===== src/rtl/dma_write_engine.sv =====
// dma_write_engine: descriptor-driven stream-to-memory write engine.
// Accepts a (dst_base, xfer_len) descriptor and a valid/ready word stream.
// Words are buffered in a small FIFO and issued as single-word writes, one
// per cycle, on the memory subsystem's mem_addr/mem_data/mem_we bus.
//
// Ports:
//   clk, reset     clock and asynchronous active-low reset
//   start          descriptor strobe, sampled in IDLE only
//   dst_base       first destination word address
//   xfer_len       number of words to transfer
//   abort          cancel the transfer in progress
//   busy           high while a transfer is in progress
//   done           one-cycle pulse after the last write completes
//   err            one-cycle pulse after a rejected descriptor
//   s_valid/s_data/s_ready   input word stream (s_ready is combinational)
//   mem_addr/mem_data/mem_we registered write request
//   mem_stall      write not taken while high; request is held stable
module dma_write_engine #(
   parameter int unsigned           DATA_WIDTH = 32,
   parameter int unsigned           ADDR_WIDTH = 16,
   parameter int unsigned           LEN_WIDTH  = 16,
   parameter int unsigned           FIFO_DEPTH = 4,
   parameter logic [ADDR_WIDTH-1:0] CTRL_BASE  = 16'hFF00
) (
   input  logic                  clk,
   input  logic                  reset,
   input  logic                  start,
   input  logic [ADDR_WIDTH-1:0] dst_base,
   input  logic [LEN_WIDTH-1:0]  xfer_len,
   input  logic                  abort,
   output logic                  busy,
   output logic                  done,
   output logic                  err,
   input  logic                  s_valid,
   input  logic [DATA_WIDTH-1:0] s_data,
   output logic                  s_ready,
   output logic [ADDR_WIDTH-1:0] mem_addr,
   output logic [DATA_WIDTH-1:0] mem_data,
   output logic                  mem_we,
   input  logic                  mem_stall
);

   localparam logic [1:0] ST_IDLE = 2'd0;
   localparam logic [1:0] ST_BUSY = 2'd1;
   localparam logic [1:0] ST_DONE = 2'd2;

   localparam int unsigned PTR_W = $clog2(FIFO_DEPTH);
   // Wide enough that base+len-1 can never wrap, so overflow shows up as >= CTRL_BASE.
   localparam int unsigned CHK_W = ((ADDR_WIDTH > LEN_WIDTH) ? ADDR_WIDTH : LEN_WIDTH) + 1;

   logic [1:0]            state;
   logic [1:0]            state_nxt;
   logic                  err_nxt;

   logic [ADDR_WIDTH-1:0] base_q;
   logic [LEN_WIDTH-1:0]  len_q;
   logic [LEN_WIDTH-1:0]  acc_cnt;
   logic [LEN_WIDTH-1:0]  wr_cnt;

   logic [DATA_WIDTH-1:0] fifo_mem [FIFO_DEPTH];
   logic [PTR_W:0]        wr_ptr;
   logic [PTR_W:0]        rd_ptr;

   logic [CHK_W-1:0]      desc_end;
   logic                  desc_ok;
   logic                  desc_accept;
   logic                  fifo_empty;
   logic                  fifo_full;
   logic                  push;
   logic                  taken;
   logic                  load;
   logic                  last_taken;
   logic                  abort_busy;

   // Descriptor check: non-zero length and last address below the control region.
   assign desc_end    = CHK_W'(dst_base) + CHK_W'(xfer_len) - CHK_W'(1);
   assign desc_ok     = (xfer_len != '0) && (desc_end < CHK_W'(CTRL_BASE));
   assign desc_accept = (state == ST_IDLE) && start && desc_ok;

   // FIFO status: pointers carry one extra wrap bit to tell full from empty.
   assign fifo_empty = (wr_ptr == rd_ptr);
   assign fifo_full  = (wr_ptr[PTR_W] != rd_ptr[PTR_W]) &&
                       (wr_ptr[PTR_W-1:0] == rd_ptr[PTR_W-1:0]);

   assign abort_busy = (state == ST_BUSY) && abort;

   // Stream handshake; never accepts beyond the descriptor length.
   assign s_ready = (state == ST_BUSY) && !fifo_full && (acc_cnt < len_q);
   assign push    = s_valid && s_ready;

   // Output register reloads when empty or when its write is taken this cycle.
   assign taken      = mem_we && !mem_stall;
   assign load       = (state == ST_BUSY) && !abort && !fifo_empty && (!mem_we || taken);
   // wr_cnt already counts the pending word, so wr_cnt == len means it is the last one.
   assign last_taken = taken && (wr_cnt == len_q);

   assign busy = (state == ST_BUSY);
   assign done = (state == ST_DONE);

   // State register.
   always_ff @(posedge clk or negedge reset) begin
      if (!reset) begin
         state <= ST_IDLE;
         err   <= 1'b0;
      end else begin
         state <= state_nxt;
         err   <= err_nxt;
      end
   end

   // Next-state and error-pulse logic.
   always_comb begin
      state_nxt = state;
      err_nxt   = 1'b0;
      case (state)
         ST_IDLE: begin
            if (start) begin
               if (desc_ok) state_nxt = ST_BUSY;
               else         err_nxt   = 1'b1;
            end
         end
         ST_BUSY: begin
            if (abort)           state_nxt = ST_IDLE;
            else if (last_taken) state_nxt = ST_DONE;
         end
         ST_DONE: state_nxt = ST_IDLE;
         default: state_nxt = ST_IDLE;
      endcase
   end

   // Descriptor latch and beat/write counters.
   always_ff @(posedge clk or negedge reset) begin
      if (!reset) begin
         base_q  <= '0;
         len_q   <= '0;
         acc_cnt <= '0;
         wr_cnt  <= '0;
      end else if (desc_accept) begin
         base_q  <= dst_base;
         len_q   <= xfer_len;
         acc_cnt <= '0;
         wr_cnt  <= '0;
      end else begin
         if (push) acc_cnt <= acc_cnt + LEN_WIDTH'(1);
         if (load) wr_cnt  <= wr_cnt + LEN_WIDTH'(1);
      end
   end

   // FIFO pointers; abort flushes the buffer.
   always_ff @(posedge clk or negedge reset) begin
      if (!reset) begin
         wr_ptr <= '0;
         rd_ptr <= '0;
      end else if (abort_busy) begin
         wr_ptr <= '0;
         rd_ptr <= '0;
      end else begin
         if (push) wr_ptr <= wr_ptr + (PTR_W+1)'(1);
         if (load) rd_ptr <= rd_ptr + (PTR_W+1)'(1);
      end
   end

   // FIFO storage holds data only; validity is tracked by the pointers.
   always_ff @(posedge clk) begin
      if (push) fifo_mem[wr_ptr[PTR_W-1:0]] <= s_data;
   end

   // Write request register; held stable while stalled.
   always_ff @(posedge clk or negedge reset) begin
      if (!reset) begin
         mem_we   <= 1'b0;
         mem_addr <= '0;
         mem_data <= '0;
      end else if (abort_busy) begin
         mem_we   <= 1'b0;
      end else if (load) begin
         mem_we   <= 1'b1;
         mem_addr <= base_q + ADDR_WIDTH'(wr_cnt);
         mem_data <= fifo_mem[rd_ptr[PTR_W-1:0]];
      end else if (taken) begin
         mem_we   <= 1'b0;
      end
   end

endmodule


===== config.mk =====
export PLATFORM = ihp-sg13g2
export DESIGN_NAME = dma_write_engine
export DESIGN_NICKNAME = d
export VERILOG_FILES = /design/src/rtl/dma_write_engine.sv
export SDC_FILE = /design/constraint.sdc
export NUM_CORES = 1
export LEC_CHECK = 0
export ABC_AREA = 0
export BUFFER_PORTS_ARGS = -buffer_cell sg13g2_buf_2
export CORE_MARGIN = 25
export CORE_UTILIZATION = 49
export CTS_CLUSTER_SIZE = 6
export DETAILED_ROUTE_END_ITERATION = 8
export GPL_TIMING_DRIVEN = 0
export HOLD_SLACK_MARGIN = 0.03
export PLACE_DENSITY = 0.69
export SYNTH_ARGS = -nofsm -noshare
export SYNTH_HDL_FRONTEND = slang
export SYNTH_SLANG_ARGS = --single-unit
export TNS_END_PERCENT = 1

===== constraint.sdc =====
create_clock -name clk -period 4 [get_ports clk]
set_input_delay 0.2 -clock clk [delete_from_list [all_inputs] [get_ports clk]]
set_output_delay 0.2 -clock clk [all_outputs]
set_load 0.02 [all_outputs]

==> impl_metrics.ini, run 1 <==
[outcome]
status = completed

[critical_path]
path_max_fanout = 8
end_kind = register
cp_slowest_cell = buf_1
arrival_ns = 3.20
cp.buffers_inverters = 6
start_kind = input port
crit_chain = buf_4 > xor2_1 > a21oi_1 > o21ai_1 > a22oi_1 > a221oi_1 > a22oi_1 > mux2_1 > nand3_1 > and4_1 > nor4_2 > and2_2 > buf_8 > buf_16 > buf_1 > buf_16 > buf_1 > mux2_1
critPathRequiredTime_ns = 4.20
crit_type = in -> reg
crit_family = buffers and inverters
critPathMaxStageDelay_ns = 0.31

[placement]
place.gp.congestion = 0.512
hpwl_mm = 35.3
port_buffers = 99
dpl.cell_count = 1424

[global_route]
grt_use_total_pct = 8.29
grt_overflow = 0
grt_pass1_vias = 9591
grt_max_degree = 9
grt_first_pass_wirelength_mm = 70.0
antenna_found_initial = 0

[logic_synthesis]
synth_commonest_cells = dfrbpq_1 (250), mux2_1 (190), nor2_1 (77)
synth_top_area_cell = dfrbpq_1
syn_avg_cell_area_um2 = 21.0
ys_warn_count = 1
yosysSeqAreaShare_pct = 51.5
synth-simple-area-share_pct = 10.4
netlist.area_leader.share_pct = 51.5
syn_inst = 1135
synth_comb_area_leader = multiplexers
synth_xor_area_share_pct = 6.53
ys.flop_type = dfrbpq_1
synth_area_leaders = dfrbpq_1 (52%), mux2_1 (14%), mux4_1 (5.1%)
ys_types = 39
synth_area_um2 = 23800
synth_most_common_cell = dfrbpq_1
synth_seq_cells = 250
synth_compound_area_share_pct = 5.39
muxShareOfSynthArea_pct = 20.3

[layout]
area_delta_synth_final_pct = 19.7
fin_nets = 1547
filler_cell_count = 2354
finalNonFillerCells = 1482
antenna_cells = 0
layout-drive-gt1-share_pct = 14.2

[sta]
rsz0062_at_grt = false
drv_fanout = 0
finClkSkew_ns = 0.0115
period_needed_ns = 3.00
setup_tns_ns = 0
worstMarginPinSlew_ns = 0.460
report.final.slew_viol_count = 0
fmaxAchievable_mhz = 333
setup_violations = 0
fin_crit_sh_pct = 75.1
slew_headroom_pct = 81.7
hold_viol_final = 0

[drt]
route.detailed.drc = 0
routed_wl_mm = 45.9
wl_metal2_mm = 24.7
vias = 8982
wl_metal3_mm = 20.5
vias_per_cell = 6.06
ant_nets = 0
topRoutingLayerUsed = Metal5
drt_iter0_drc = 507
wl_per_cell_um = 31.0
first_pass_iters = 4
routed-wl-metal4_um = 752

[worst_hold_path]
hold_path.class = in -> reg

[run]
cap_violations = 0

[clock_network]
clock_sinks = 250
clockBufferDepth = 3
clk_latency_ns = 0.32
cts_root_buffer = buf_8
clk_pin_slew_ns = 0.03
htreeDepth = 3
cts_resized = 0
cts_setup_buffers = 0
cts_tree = done
cts_buffers = 51
ctsHoldBuffers = 0

[floorplanning]
tapCellCount = 0
rows = 57
die_w_um = 270
ios = 123
die_h_um = 270
dieArea_um2 = 73100
floorplan.core_area_um2 = 47400
start_util_pct = 50.2

[pwr]
power_uw = 9820
power.density_nw_per_um2 = 345
pwr-share-clk_pct = 27.8
comb_power_share_pct = 21.0
p_leak_uw = 1.39
power_frac_seq_pct = 51.1
p_sw_share_pct = 21.3
cell_internal_pwr_uw = 7730
vdd_drop_max_mv = 5.83
netSwitchingPower_uw = 2090
==> cell families after synthesis <==
logic type / count (synthesis)
and+or+nand+nor: 282
DFF: 250
muxes: 230
buffers and inverters: 139
AOI/OAI and AO/OA: 126
xor gates and xnor gates: 107
other: 1
==> path summary, 6_finish.rpt <==
path                             start              end  slack, ns  depth (start not counted)
max                        xfer_len[6]       base_q[12]        1.0                         18
min                        dst_base[8]        base_q[8]       0.09                          2
min reg2reg                mem_addr[7]      mem_addr[7]       0.28                          2
min in group asynchronous        reset     mem_data[17]       0.32                          2
max in group asynchronous        reset     mem_addr[14]       2.82                          5
max reg2reg                 acc_cnt[0]  fifo_mem[0][19]       1.36                         14
==> layout make-up <==
type	instances	area, um^2	area share [%]
tie	128	929	3.26
inverter	42	229	0.803
buffer	97	1160	4.09
clock buffer	57	2390	8.40
timing repair buffer	162	1360	4.76
multi-input combinational	745	10100	35.6
clock inverter	1	7.26	0.0255
sequential	250	12200	43.0
==> power groups by stage <==
stage / logic, uW / registers [uW] / clock network (uW)
after floorplan: 1410 / 5040 / 0
after global routing: 2240 / 5100 / 2860
after CTS: 2090 / 5030 / 2750
after global placement: 1990 / 5040 / 0
after detailed placement: 2070 / 5050 / 0
final: 2060 / 5020 / 2730
==> state kept, by name, indices dropped and copies added (netlist names) <==
register	flops
mem_we	1
rd_ptr	3
state	2
base_q	16
mem_addr	16
wr_ptr	3
mem_data	32
acc_cnt	16
err	1
fifo_mem	128
wr_cnt	16
len_q	16
==> cells in the final DEF (no fill, tap or decap), drive strengths merged, types with 15 or more instances in the layout <==
cell type,Yosys,layout
a21oi,28,28
xor2,35,35
mux4,32,32
dfrbpq,250,250
tiehi,1,128
mux2,198,198
and2,20,20
nor2b,16,16
nand2,57,57
inv,42,43
nor3,23,23
buf,97,316
a221oi,15,15
nor2,79,79
o21ai,60,60
nor4,19,19
xnor2,72,72
==> per-layer routing <==
metal,vias up,track usage [%]
Metal5,-,0
Metal1,4738,-
Metal4,9,0.0590
Metal2,4101,20.4
Metal3,134,13.4
==> through the flow <==
step                      area, um^2  worst slack [ns]  hold WS, ns  utilization [%]
after global placement         25600              1.34        0.271             54.0
after floorplan                24700              1.77        0.295                -
after global routing           28500             0.711       0.0499             60.1
after detailed placement       26100             0.610        0.277             55.0
final                          28500             0.996       0.0869             60.1
after CTS                      28500             0.953       0.0612             60.1
Power figures use the tool's default switching activity.
==> inputs of run 2 (changes only) <==
Settings changed: PLACE_DENSITY 0.69 to 0.72.
Clock period 4 ns to 2.5 ns, I/O delays scaled along.
==> run 2 against run 1 <==
Net effect:
- final cell count increased by 4.5%
- non-clock buffer count increased by 66
- critical path depth rose by 1
- clock-buffer cell count is the same
- worst setup slack got worse by 0.87 ns
- largest cell class unchanged
==> impl_metrics.ini, run 2 (synthesis results as in run 1) <==
[outcome]
status = completed

[sta]
drv_fanout = 0
finClkSkew_ns = 0.0118
slew_headroom_pct = 82.0
setup_tns_ns = 0
fin_crit_sh_pct = 94.9
setup_violations = 0
rsz0062_at_grt = true
hold_viol_final = 0
worstMarginPinSlew_ns = 0.450
report.final.slew_viol_count = 0
period_needed_ns = 2.37
fmaxAchievable_mhz = 421

[global_route]
grt_first_pass_wirelength_mm = 71.5
grt_max_degree = 9
grt_pass1_vias = 9846
grt_use_total_pct = 8.43
antenna_found_initial = 0
grt_overflow = 0

[critical_path]
critPathRequiredTime_ns = 2.70
crit_chain = buf_4 > xor2_1 > a21oi_1 > o21ai_1 > a22oi_1 > a221oi_1 > buf_2 > a22oi_1 > mux2_1 > nand3_1 > and4_1 > nor4_2 > and2_2 > buf_8 > buf_16 > buf_8 > buf_16 > buf_4 > mux2_1
crit_family = compound AO/OA/AOI/OAI gates
start_kind = input port
crit_type = in -> reg
end_kind = register
cp_slowest_cell = xor2_1
critPathMaxStageDelay_ns = 0.19
path_max_fanout = 8
cp.buffers_inverters = 7
arrival_ns = 2.57

[layout]
antenna_cells = 0
area_delta_synth_final_pct = 24.5
layout-drive-gt1-share_pct = 15.4
filler_cell_count = 2221
fin_nets = 1613
final_cell_mix = dfrbpq_1 (250), mux2_1 (190), tiehi (128)
layout_commonest_cell = dfrbpq_1
largest_reg_flops = 128
post-route-util_pct = 62.5

[clock_network]
cts_root_buffer = buf_8
clk_latency_ns = 0.32
cts_buffers = 51
clockBufferDepth = 3
clk_pin_slew_ns = 0.02
clock_sinks = 250
htreeDepth = 3
cts_tree = done

[drt]
vias = 9396
wl_per_cell_um = 30.6
vias_per_cell = 6.07
ant_nets = 0
first_pass_iters = 4
drt_iter0_drc = 454
route.detailed.drc = 0
routed_wl_mm = 47.4

[floorplanning]
dieArea_um2 = 73100
start_util_pct = 50.2
tapCellCount = 0
rows = 57
floorplan.core_area_um2 = 47400
die_w_um = 270
die_h_um = 270
ios = 123

[run]
cap_violations = 0

[pwr]
vdd_drop_max_mv = 8.66
p_leak_uw = 1.35
power.density_nw_per_um2 = 534

[worst_hold_path]
hold_path.class = in -> reg

[placement]
place.gp.congestion = 0.512
hpwl_mm = 35.5
port_buffers = 99
run 2: cell count changes in the layout (fill, tap and decap cells not counted):
cell	previous run	this run
and3_2	0	1
buf_1	127	113
dlygate4sd3_1	0	54
buf_4	12	23
buf_2	103	114
nor3_1	23	21
nor3_2	0	2
buf_8	22	26
and3_1	6	5
run 2: path summary, 6_finish.rpt:
| kind | startpoint | end | slack, ns | depth (start not counted) |
|---|---|---|---|---|
| min reg2reg | mem_addr[8] | mem_addr[8] | 0.28 | 2 |
| min | abort | state[1] | 0.05 | 3 |
| max in group asynchronous | reset | wr_cnt[1] | 1.36 | 5 |
| min in group asynchronous | reset | mem_data[17] | 0.26 | 2 |
| max reg2reg | wr_cnt[0] | mem_addr[15] | 0.17 | 13 |
| max | xfer_len[6] | base_q[7] | 0.13 | 19 |
run 2: cell type report:
cell class | count | area (um^2) | area share [%]
tie cells | 128 | 929 | 3.14
multi-input cells | 745 | 10100 | 34.3
clock buffers | 57 | 2390 | 8.07
inverters | 42 | 229 | 0.772
plain buffers | 96 | 1170 | 3.96
clock inverters | 1 | 7.26 | 0.0245
repair buffers | 229 | 2480 | 8.38
flip-flops and latches | 250 | 12200 | 41.4
run 2: power breakdown:
part | total, uW | switching [uW] | internal, uW
clock network | 4390 | 1350 | 3030
logic | 3400 | 1450 | 1950
registers | 8030 | 574 | 7460
run 2: what timing repair did:
| action | in CTS | in global routing |
|---|---|---|
| pin swaps | 2 | 10 |
| setup endpoints to repair | 115 | 141 |
| resized for setup | 19 | 26 |
| hold buffers | 54 | 0 |
| endpoints found under the hold margin | 148 | 0 |
| setup buffers | 2 | 12 |
| gates cloned | 0 | 0 |
run 2: stage by stage:
step / std cells / hold WS (ns) / cell area, um^2 / setup WS, ns / total power (uW)
floorplan: 1262 / 0.222 / 24700 / 0.341 / 10300
global placement: 1361 / 0.271 / 25600 / -0.0696 / 11200
detailed placement: 1423 / 0.275 / 26000 / -0.796 / 11400
CTS: 1537 / 0.0351 / 29400 / 0.00736 / 15800
global route: 1548 / 0.0332 / 29600 / -0.0701 / 16400
finish: 1548 / 0.0542 / 29600 / 0.127 / 15800
run 2: worst reg2reg max path: stages (launching register included):
cell	delay, ns
dfrbpq_1	0.17
buf_1	0.14
a21oi_1	0.09
o21ai_1	0.21
a221oi_1	0.21
nor3_1	0.23
nor2_1	0.15
a221oi_1	0.26
nor4_1	0.11
or4_1	0.26
nand2b_1	0.06
a21oi_1	0.07
xnor2_1	0.14
o21ai_1	0.10
run 2: metal layers:
| layer | vias up | routed length, um | GRT usage, % |
|---|---|---|---|
| Metal5 | - | 7 | 0 |
| Metal4 | 2 | 1040 | 0.124 |
| Metal3 | 185 | 20600 | 13.5 |
| Metal2 | 4318 | 25700 | 20.9 |
| Metal1 | 4891 | - | - |
